### src/rtl/norm_shift32.sv
// Multi-cycle normalizer: finds the shift that brings the first set bit to the MSB (LnR=1) or LSB (LnR=0).
// Binary search one stage per clock (DW/2 .. 1); define NORM_EARLY_EXIT_EN to finish as soon as the edge bit is set.
module norm_shift32 #(
   parameter int DATA_WIDTH = 32,
   parameter int CNT_WIDTH  = 6
) (
   input  logic                  CLK,
   input  logic                  RST,
   input  logic                  START,
   input  logic [DATA_WIDTH-1:0] D,
   input  logic                  LnR,
   output logic [DATA_WIDTH-1:0] Y,
   output logic [CNT_WIDTH-1:0]  CNT,
   output logic                  ZERO,
   output logic                  BUSY,
   output logic                  DONE,
   output logic [1:0]            dbg_state_o
);

   // Handshake: START is sampled only in IDLE; BUSY covers the whole operation; DONE is a
   // one-cycle pulse and Y/CNT/ZERO stay valid until the next completion.

   localparam int STAGE_W = $clog2(CNT_WIDTH);
   localparam logic [STAGE_W-1:0]   STAGE_INIT = STAGE_W'($clog2(DATA_WIDTH) - 1);
   localparam logic [CNT_WIDTH-1:0] CNT_ZERO   = CNT_WIDTH'(DATA_WIDTH);

   typedef enum logic [1:0] {
      ST_IDLE = 2'd0,
      ST_SCAN = 2'd1,
      ST_FIN  = 2'd2
   } state_t;

   state_t                  state_q;
   logic [DATA_WIDTH-1:0]   w_q;
   logic [DATA_WIDTH-1:0]   w_d;
   logic [CNT_WIDTH-1:0]    cnt_q;
   logic [CNT_WIDTH-1:0]    cnt_d;
   logic [STAGE_W-1:0]      stage_q;
   logic                    lnr_q;
   logic                    fin_arm_q;
   logic [DATA_WIDTH-1:0]   y_q;
   logic [CNT_WIDTH-1:0]    cnt_out_q;
   logic                    zero_q;
   logic                    busy_q;
   logic                    done_q;

   logic [CNT_WIDTH-1:0]    shamt;
   logic [DATA_WIDTH-1:0]   left_mask;
   logic [DATA_WIDTH-1:0]   right_mask;
   logic                    take_shift;
   logic                    early_exit;

   always_comb begin
      shamt      = CNT_WIDTH'(1) << stage_q;
      left_mask  = ~({DATA_WIDTH{1'b1}} >> shamt);
      right_mask = ~({DATA_WIDTH{1'b1}} << shamt);
      take_shift = lnr_q ? ((w_q & left_mask) == '0) : ((w_q & right_mask) == '0);
      w_d        = w_q;
      cnt_d      = cnt_q;
      if (take_shift) begin
         w_d   = lnr_q ? (w_q << shamt) : (w_q >> shamt);
         cnt_d = cnt_q + shamt;
      end
   end

`ifdef NORM_EARLY_EXIT_EN
   assign early_exit = lnr_q ? w_q[DATA_WIDTH-1] : w_q[0];
`else
   assign early_exit = 1'b0;
`endif

   always_ff @(posedge CLK or negedge RST) begin
      if (!RST) begin
         state_q   <= ST_IDLE;
         w_q       <= '0;
         cnt_q     <= '0;
         stage_q   <= '0;
         lnr_q     <= 1'b0;
         fin_arm_q <= 1'b0;
         y_q       <= '0;
         cnt_out_q <= '0;
         zero_q    <= 1'b0;
         busy_q    <= 1'b0;
         done_q    <= 1'b0;
      end else begin
         done_q <= 1'b0;
         unique case (state_q)
            ST_IDLE: begin
               if (START) begin
                  w_q     <= D;
                  lnr_q   <= LnR;
                  stage_q <= STAGE_INIT;
                  busy_q  <= 1'b1;
                  if (D == '0) begin
                     // A zero operand skips the search but waits one extra cycle in FIN.
                     cnt_q     <= CNT_ZERO;
                     fin_arm_q <= 1'b0;
                     state_q   <= ST_FIN;
                  end else begin
                     cnt_q     <= '0;
                     fin_arm_q <= 1'b1;
                     state_q   <= ST_SCAN;
                  end
               end
            end
            ST_SCAN: begin
               if (early_exit) begin
                  state_q <= ST_FIN;
               end else begin
                  w_q   <= w_d;
                  cnt_q <= cnt_d;
                  if (stage_q == '0) begin
                     state_q <= ST_FIN;
                  end else begin
                     stage_q <= stage_q - 1'b1;
                  end
               end
            end
            ST_FIN: begin
               if (!fin_arm_q) begin
                  fin_arm_q <= 1'b1;
               end else begin
                  y_q       <= w_q;
                  cnt_out_q <= cnt_q;
                  zero_q    <= (w_q == '0);
                  done_q    <= 1'b1;
                  busy_q    <= 1'b0;
                  state_q   <= ST_IDLE;
               end
            end
            default: begin
               state_q <= ST_IDLE;
            end
         endcase
      end
   end

   assign Y           = y_q;
   assign CNT         = cnt_out_q;
   assign ZERO        = zero_q;
   assign BUSY        = busy_q;
   assign DONE        = done_q;
   assign dbg_state_o = state_q;

endmodule

### config.mk
export PLATFORM = ihp-sg13g2
export DESIGN_NAME = norm_shift32
export DESIGN_NICKNAME = d
export VERILOG_FILES = /design/src/rtl/norm_shift32.sv
export SDC_FILE = /design/constraint.sdc
export NUM_CORES = 1
export LEC_CHECK = 0
export ABC_AREA = 1
export BUFFER_PORTS_ARGS = -buffer_cell sg13g2_buf_1
export CORE_MARGIN = 20
export CORE_UTILIZATION = 52
export CTS_CLUSTER_SIZE = 4
export DETAILED_ROUTE_END_ITERATION = 12
export PLACE_DENSITY = 0.75
export SLEW_MARGIN = 20
export SYNTH_ARGS = -nofsm -noshare
export SYNTH_HDL_FRONTEND = slang
export SYNTH_SLANG_ARGS = --single-unit
### constraint.sdc
create_clock -name CLK -period 1.9 [get_ports CLK]
set_clock_uncertainty 0.15 [all_clocks]
set_input_delay 0.38 -clock CLK [delete_from_list [all_inputs] [get_ports CLK]]
set_output_delay 0.38 -clock CLK [all_outputs]
set_load 0.01 [all_outputs]
==> results of run 1 <==
-- worst max-delay path: stages (launching register included) --
cell and delay (ps):
dfrbpq_2 240, inv_2 50, buf_1 190, buf_2 180
nand4_1 140, inv_1 100, a21oi_2 60, o21ai_1 200
a21oi_1 120, o21ai_1 190, nor2_1 70, nor2_1 70
-- timing repair --
action                     CTS  global route
pin swaps                    2            28
gates resized for setup      5            67
setup endpoints to repair   24            38
setup buffers                1            32
-- cell usage after synthesis (all sizes together) --
library cell	n
nand2	317
dfrbpq	86
a21oi	92
a21o	10
a22oi	20
nor2b	18
inv	94
nand4	18
nor4	8
o21ai	134
nand3b	5
a221oi	1
nand2b	16
mux2	2
and2	5
xnor2	5
nor2	118
nor3	14
buf	62
nand3	51
-- sequential cells by signal (all words and copies together) (netlist names) --
register,count
CNT,6
ZERO,1
Y,32
dbg_state_o,2
fin_arm_q,1
DONE,1
stage_q,3
cnt_q,6
w_q,32
lnr_q,1
BUSY,1
-- kinds of logic (layout without fill, tap and decap cells) --
group                     count (synthesis)  after routing  share of synthesized area [%]
buffers and inverters                   156            436                           10.5
and+or+nand+nor                         570            570                           36.0
muxes                                     2              2                          0.288
AOI/OAI and AO/OA                       257            257                           19.2
DFF                                      86             86                           33.4
xor gates and xnor gates                  5              5                          0.576
-- final timing paths --
kind,startpoint,to,slack (ps),cells after the start
worst min register to register,Y[24],Y[24],130,2
worst max register to register,stage_q[2],w_q[28],10,11
worst max-delay path,stage_q[2],w_q[28],10,11
worst min-delay path,LnR,lnr_q,120,2
max in group asynchronous,RST,w_q[4],840,3
min in group asynchronous,RST,CNT[2],420,2
-- through the flow --
step | setup TNS (ps) | std cells | setup slack [ps] | hold WS, ps
global route | -726 | 1356 | -76.9 | 110
finish | 0 | 1356 | 15.0 | 125
detailed placement | -542 | 1296 | -106 | 130
CTS | 0 | 1324 | 1.56 | 116
global placement | -432 | 1296 | -71.5 | 126
floorplan | 0 | 1076 | 349 | 121
-- per-layer routing --
metal / vias up / GRT usage (%) / part of all wire (%)
Metal5: - / 0.208 / 1.2
Metal1: 4142 / - / -
Metal2: 3969 / 27.6 / 40
Metal4: 31 / 0.798 / 9.1
Metal3: 541 / 22.6 / 50
-- power by group --
| part | switching [W] | internal (W) | total [W] |
|---|---|---|---|
| clock network | 0.000620 | 0.00128 | 0.00190 |
| registers | 0.000376 | 0.00362 | 0.00400 |
| logic | 0.00480 | 0.00274 | 0.00754 |
| total | 0.00579 | 0.00764 | 0.0134 |
-- cell type report --
type,instances,area (sq um),area share (%)
clock buffer,17,749,4.85
clock inverter,10,54.4,0.352
inverter,94,550,3.56
multi-input combinational,834,7240,46.9
sequential,86,4220,27.3
timing repair buffer,315,2640,17.1
==> summary.txt, run 1 <==
H-tree depth -> 4
Post-Route WL -> 37.9 mm
Crit path time final -> 1890 ps
Failing checks -> fanout limit
DR pass1 iterations -> 5
Post-synth net total -> 1112
Cell Rows -> 40
Drc violations -> 0
Placed cell areas -> 0.0141 sq mm
Metal4 wire len -> 3.45 mm
GPL Wtd Cong -> 0.606
Commonest cells after routing, fill and taps aside -> 290 x nand2_1, 260 x buf_1, 134 x o21ai_1
Startpoint Class -> flip-flop
Hold Vio Cnt, Final -> 0
Sequential area share after synthesis -> 33.4%
Gr usage total -> 12.7%
CP max FO -> 8
Maximum clock frequency -> 0.530 GHz
Fill count -> 1323
DP HPWL -> 30.7 mm
Worst slew pin tran -> 313 ps
P per Cell Area -> 869 mW/mm^2
Initial Util -> 53.8%
Leakage Power -> 576 nW
CTS Root Cell -> buf_8
Worst skew pair latency -> 300 ps
# port buffers -> 78
ANT nets after route -> 0
Ys Warns -> 1
Io pins -> 79
Clk slew on worst S/H paths -> 30 ps
Die Area -> 0.0383 sq mm
Area growth, synth to finish -> 22.6%
Post-Syn Area -> 0.0126 sq mm
Post-synth cell types -> 30
Worst setup EP type -> flip-flop
Core area -> 0.0234 sq mm
Grt total ovfl -> 0
Crit path DAT -> 1900 ps
Drt initial violations -> 661
Final #Nets -> 1384
Height of the die -> 196 microns
Clock sink count -> 86
Initial antenna violation count -> 0
CTS Buf Count -> 17
Metal3 wire len -> 18.8 mm
Top-area cell type share of the netlist area -> 33.4%
Unrepaired setup endpoints after global routing -> true
Via-to-Cell Ratio -> 6.40
Syn_area_per_cell -> 11.7 sq um
Final period util -> 99.2%
Diode count -> 0
Global-route wire length before repair -> 55.1 mm
WL Metal2 -> 15.2 mm
Vias in the first global route -> 8219
Max-fanout violation count -> 1
Vias post-DR -> 8683
CP Class -> reg2reg
Max_cap viols -> 0
Worst hold path class -> in2reg
Tap cell count -> 0
Worst slew margin -> 87.5%
Maximum root-to-sink buffer count -> 2
Routed wire per std cell -> 27.9 microns
Most common cell after layout, fill and taps aside -> nand2_1
Area leader, netlist -> dfrbpq_1
Ratio of cells with drive above 1 in the final layout -> 11.2%
Area contributors post-synth -> dfrbpq_1 33%, nand2_1 18%, o21ai_1 9.6%
Cell count after synthesis -> 1076
Setup violators final -> 0
Overall power -> 0.0134 W
Required time of the critical path -> 1910 ps
Largest net degree at the start of global routing -> 17
Hold buffer count at cts -> 0
Chip Width -> 196 microns
Max VDD drop -> 16000 uV
Cell area after layout -> 0.0155 sq mm
Register bit count reported by yosys -> 86
CTS tree -> done
Fin. max-slew vios -> 0
Final Util -> 65.9%
Outcome -> finished, violations left
Note: power is estimated with default switching activity, not from simulation.
==> run 2: changes to the inputs <==
==> constraint.sdc (replaced) <==
create_clock -name CLK -period 2.1 [get_ports CLK]
set_clock_uncertainty 0.15 [all_clocks]
set_input_delay 0.42 -clock CLK [delete_from_list [all_inputs] [get_ports CLK]]
set_output_delay 0.42 -clock CLK [all_outputs]
set_load 0.01 [all_outputs]
==> run 2 against run 1 <==
  * The run still ends with fanout limit unresolved
  * Register-to-register slack gained 110 ps
  * Fmax is 4.8% lower
  * Final cell count decreased by 5.7%
  * Clock-buffer cell count unchanged
  * Routed wire length fell by 4.9%
  * Die area stayed put
  * Largest cell class unchanged
==> summary.txt, run 2 (synthesized netlist as in run 1, its figures left out) <==
Max_cap viols -> 0
Max-fanout violation count -> 1
Cell Rows -> 40
Worst slew margin -> 87.9%
Io pins -> 79
Setup violators final -> 0
Grt total ovfl -> 0
CP max FO -> 7
Drc violations -> 0
P per Cell Area -> 781 mW/mm^2
Core area -> 0.0234 sq mm
Fin. max-slew vios -> 0
Global-route wire length before repair -> 53.8 mm
GPL Wtd Cong -> 0.629
Required time of the critical path -> 2130 ps
H-tree depth -> 4
Die Area -> 0.0383 sq mm
Vias in the first global route -> 7979
Maximum clock frequency -> 0.505 GHz
Gr usage total -> 12.4%
Worst reg-to-reg setup slack -> 120 ps
Worst skew pair latency -> 310 ps
Area growth, synth to finish -> 15.8%
Crit path DAT -> 2010 ps
Hold Vio Cnt, Final -> 0
CTS Root Cell -> buf_8
Startpoint Class -> flip-flop
Diode count -> 0
Final period util -> 94.3%
Worst slew pin tran -> 304 ps
Most common cell after layout, fill and taps aside -> nand2_1
Final #Nets -> 1307
Largest net degree at the start of global routing -> 17
Outcome -> finished, violations left
Placed cell areas -> 0.0137 sq mm
Worst hold path class -> reg2reg
Height of the die -> 196 microns
Drt initial violations -> 640
CTS tree -> done
Clock sink count -> 86
Setup TNS Final -> 0 ps
ANT nets after route -> 0
Leakage Power -> 619 nW
Crit path time final -> 1980 ps
Commonest cells after routing, fill and taps aside -> 310 x nand2_1, 202 x buf_1, 134 x o21ai_1
Initial Util -> 53.8%
Cell area after layout -> 0.0146 sq mm
Tap cell count -> 0
Unrepaired setup endpoints after global routing -> false
DP HPWL -> 30.2 mm
Worst setup EP type -> flip-flop
# port buffers -> 78
CP Class -> reg2reg
Hold buffer count at cts -> 0
Vias post-DR -> 8269
Ratio of cells with drive above 1 in the final layout -> 7.04%
Failing checks -> fanout limit
Chip Width -> 196 microns
Fill count -> 1345
CTS Buf Count -> 17
Post-Route WL -> 36.0 mm
Via-to-Cell Ratio -> 6.47
DR pass1 iterations -> 5
Routed wire per std cell -> 28.2 microns
Hold_ws -> 133 ps
Clk slew on worst S/H paths -> 30 ps
Final Util -> 62.3%
Max VDD drop -> 26500 uV
Initial antenna violation count -> 0
Maximum root-to-sink buffer count -> 2
-- run 2: path summary, 6_finish.rpt --
path | start | to | cells past startpoint
setup reg to reg | stage_q[0] | w_q[28] | 15
hold / removal | Y[20] | Y[20] | 2
min in group asynchronous | RST | Y[30] | 1
setup / recovery | stage_q[0] | w_q[28] | 15
hold reg to reg | Y[20] | Y[20] | 2
max in group asynchronous | RST | dbg_state_o[0] | 3
-- run 2: critical path, cell delays in order, from the launching register on --
cell and delay [ps]:
dfrbpq_2 240, nor2_2 80, nand2_2 50, buf_8 80
buf_1 80, buf_1 140, nand2_1 140, nand2_1 80
nand2_1 80, nand2_1 60, nand2_1 90, o21ai_1 120
a21oi_1 140, o21ai_1 190, nor2_1 70, nor2_1 60
-- run 2: repair_timing --
item,in CTS,in global routing
setup buffers,0,6
gates resized for setup,0,9
endpoints found under the setup margin,0,31
-- run 2: area by class of cell --
type / instances / area (sq um) / area share, %
multi-input combinational: 834 / 7080 / 48.5
clock inverter: 10 / 54.4 / 0.373
sequential: 86 / 4220 / 28.9
timing repair buffer: 238 / 1960 / 13.4
inverter: 94 / 537 / 3.68
clock buffer: 17 / 749 / 5.13
-- run 2: metal layers --
metal / global-route usage [%] / part of all wire, % / routed length [microns] / vias up
Metal1: - / - / - / 3996
Metal2: 26.9 / 40 / 14300 / 3765
Metal3: 22.2 / 50 / 18000 / 474
Metal4: 0.694 / 9.1 / 3260 / 34
Metal5: 0.281 / 1.1 / 396 / -
-- run 2: stage by stage --
step	setup slack, ps	instances	power, W
after CTS	22.5	1273	0.0111
final	121	1279	0.0114
after global routing	4.19	1279	0.0120
after floorplan	549	1076	0.00744
after detailed placement	26.9	1246	0.00939
after global placement	70.4	1246	0.00934
-- run 2: report_power, final --
group | internal (W) | switching, W | total [W]
logic | 0.00205 | 0.00400 | 0.00605
clock network | 0.00115 | 0.000563 | 0.00172
registers | 0.00327 | 0.000356 | 0.00363
total | 0.00648 | 0.00492 | 0.0114
==> run 3: changes to the inputs <==
--- a/config.mk
+++ b/config.mk
@@ -12,6 +12,7 @@
 export CTS_CLUSTER_SIZE = 4
 export DETAILED_ROUTE_END_ITERATION = 12
 export PLACE_DENSITY = 0.75
+export REMOVE_ABC_BUFFERS = 1
 export SLEW_MARGIN = 20
 export SYNTH_ARGS = -nofsm -noshare
 export SYNTH_HDL_FRONTEND = slang
==> run 3 against run 2 <==
  * The run still ends with fanout limit unresolved
  * Fmax fell by 0.33%
  * Sequential power barely moved
  * Routed wire length fell by 3.5%
  * Die area did not move
  * Sequential cell count did not move
  * Non-clock buffer count fell by 21
  * Total power fell by 3.4%
  * First-iteration DRC count rose by 3.4%
  * Clock-buffer cell count did not move
==> summary.txt, run 3 (synthesized netlist as in run 1, its figures left out) <==
Height of the die -> 196 microns
Tap cell count -> 0
GR Util Metal3 -> 20.4%
Routed wire per std cell -> 27.6 microns
Finished Layout Cells -> 1258
ANT nets after route -> 0
CP cell instances -> inv_4 > nor3_2 > buf_2 > buf_2 > buf_2 > nand2_1 > nand2_1 > nand2_1 > and2_1 > nor2_1 > nor2b_1 > o21ai_1 > nor2_1 > nor2_1
Hold Vio Cnt, Final -> 0
Required time of the critical path -> 2130 ps
Post-Route WL -> 34.8 mm
Initial Util -> 53.8%
Post-CTS Setup Bufs -> 0
Startpoint Class -> flip-flop
Worst setup EP type -> flip-flop
Worst hold path class -> reg2reg
Setup violators final -> 0
Worst min-delay path endpoint -> Y[2]
Most common cell after layout, fill and taps aside -> nand2_1
Worst skew pair latency -> 310 ps
Hold depth -> 2
Area of the multi-input gates -> 0.00707 sq mm
Unrepaired setup endpoints after global routing -> false
Worst r2r src -> stage_q[0]
Clk slew on worst S/H paths -> 30 ps
Max VDD drop -> 34800 uV
Maximum root-to-sink buffer count -> 2
Final #Nets -> 1286
Initial antenna violation count -> 0
Placed cell areas -> 0.0136 sq mm
Slowest stage delay, CP -> 270 ps
Global route hottest layer -> Metal2
Largest net degree at the start of global routing -> 17
Clock sink count -> 86
Chip Width -> 196 microns
Metal4 usage -> 0.624%
Maximum clock frequency -> 0.504 GHz
Max-fanout violation count -> 1
Vias in the first global route -> 7757
H-tree depth -> 4
CTS Buf Count -> 17
Diode count -> 0
CTS tree -> done
Drc violations -> 0
Fill count -> 1346
Crit path time final -> 1990 ps
Gr usage total -> 12.1%
Drt initial violations -> 662
Commonest cells after routing, fill and taps aside -> 310 x nand2_1, 186 x buf_1, 134 x o21ai_1
Cell area after layout -> 0.0144 sq mm
Crit path DAT -> 2020 ps
Fin. max-slew vios -> 0
# resized after CTS -> 0
Place WS -> 126 ps
Outcome -> finished, violations left
Die Area -> 0.0383 sq mm
RR Endpoint -> w_q[5]
CP max FO -> 8
CP Class -> reg2reg
DP HPWL -> 28.9 mm
Io pins -> 79
Hold buffer count at cts -> 0
Ratio of cells with drive above 1 in the final layout -> 6.52%
DR pass1 iterations -> 5
Worst Slack Setup Final -> 114 ps
Worst slew margin -> 85.0%
Vias post-DR -> 8219
CTS Root Cell -> buf_8
P per Cell Area -> 766 mW/mm^2
Leakage Power -> 634 nW
Metal2 Use GR -> 28.5%
Worst slew pin tran -> 375 ps
Core area -> 0.0234 sq mm
Max_cap viols -> 0
# port buffers -> 78
Buf/Inv on CP -> 4
Worst Reg-to-Reg Cells -> 14
Global-route wire length before repair -> 52.5 mm
Slowest CP cell -> dfrbpq_1
Failing checks -> fanout limit
Via-to-Cell Ratio -> 6.53
Cell Rows -> 40
Worst reg-to-reg setup slack -> 110 ps
Register Area -> 0.00421 sq mm
Area growth, synth to finish -> 14.1%
GPL Wtd Cong -> 0.604
Final period util -> 94.6%
Grt total ovfl -> 0
Hold_sp -> Y[2]
DP Cell Count -> 1231
Top Family by Delay on Critical Path -> simple AND/OR/NAND/NOR gates
run 3: changes by cell type in the layout (fill, tap and decap cells not counted), moves of 2 or more:
cell,delta
dfrbpq_2,-2
buf_8,-2
buf_4,-2
buf_1,-16
dfrbpq_1,+2
run 3: metal layers:
layer / wire length [microns] / part of all wire [%]
Metal3: 16200 / 47
Metal4: 3660 / 11
Metal5: 254 / 0.73
Metal2: 14700 / 42
run 3: final cells by class:
cell class	count	share of cell area, %
clock buffers	17	5.21
clock inverters	10	0.379
inverters	94	3.74
multi-input cells	834	49.2
flip-flops and latches	86	29.3
repair buffers	217	12.2
run 3: worst max-delay path by stage:
stage	to	depth (start not counted)	from
after floorplan	cnt_q[5]	13	stage_q[0]
after global placement	w_q[5]	14	stage_q[0]
after detailed placement	w_q[5]	14	stage_q[0]
after CTS	w_q[5]	14	stage_q[0]
after global routing	w_q[25]	15	stage_q[0]
final	w_q[5]	14	stage_q[0]
run 3: through the flow:
| stage | setup TNS, ps | total power [W] | hold slack [ps] | util, % |
|---|---|---|---|---|
| detailed placement | 0 | 0.00914 | 130 | 57.9 |
| floorplan | -18450 | 0.00703 | 121 | - |
| finish | 0 | 0.0110 | 135 | 61.3 |
| global placement | 0 | 0.00910 | 125 | 57.9 |
| global route | 0 | 0.0117 | 154 | 61.3 |
| CTS | 0 | 0.0109 | 139 | 61.3 |
run 3: tightest hold or removal path: cells and delay by family, from the launching register on:
kind / cells / cell delay, ps
AO/OA/AOI/OAI: 1 / 40
AND/OR/NAND/NOR: 1 / 40
flip-flops: 1 / 170
run 3: power by group:
group          switching (W)  internal [W]  total [W]
Sequential          0.000371       0.00327    0.00364
Combinational        0.00369       0.00197    0.00566
Clock               0.000549       0.00116    0.00170
Total                0.00461       0.00640     0.0110
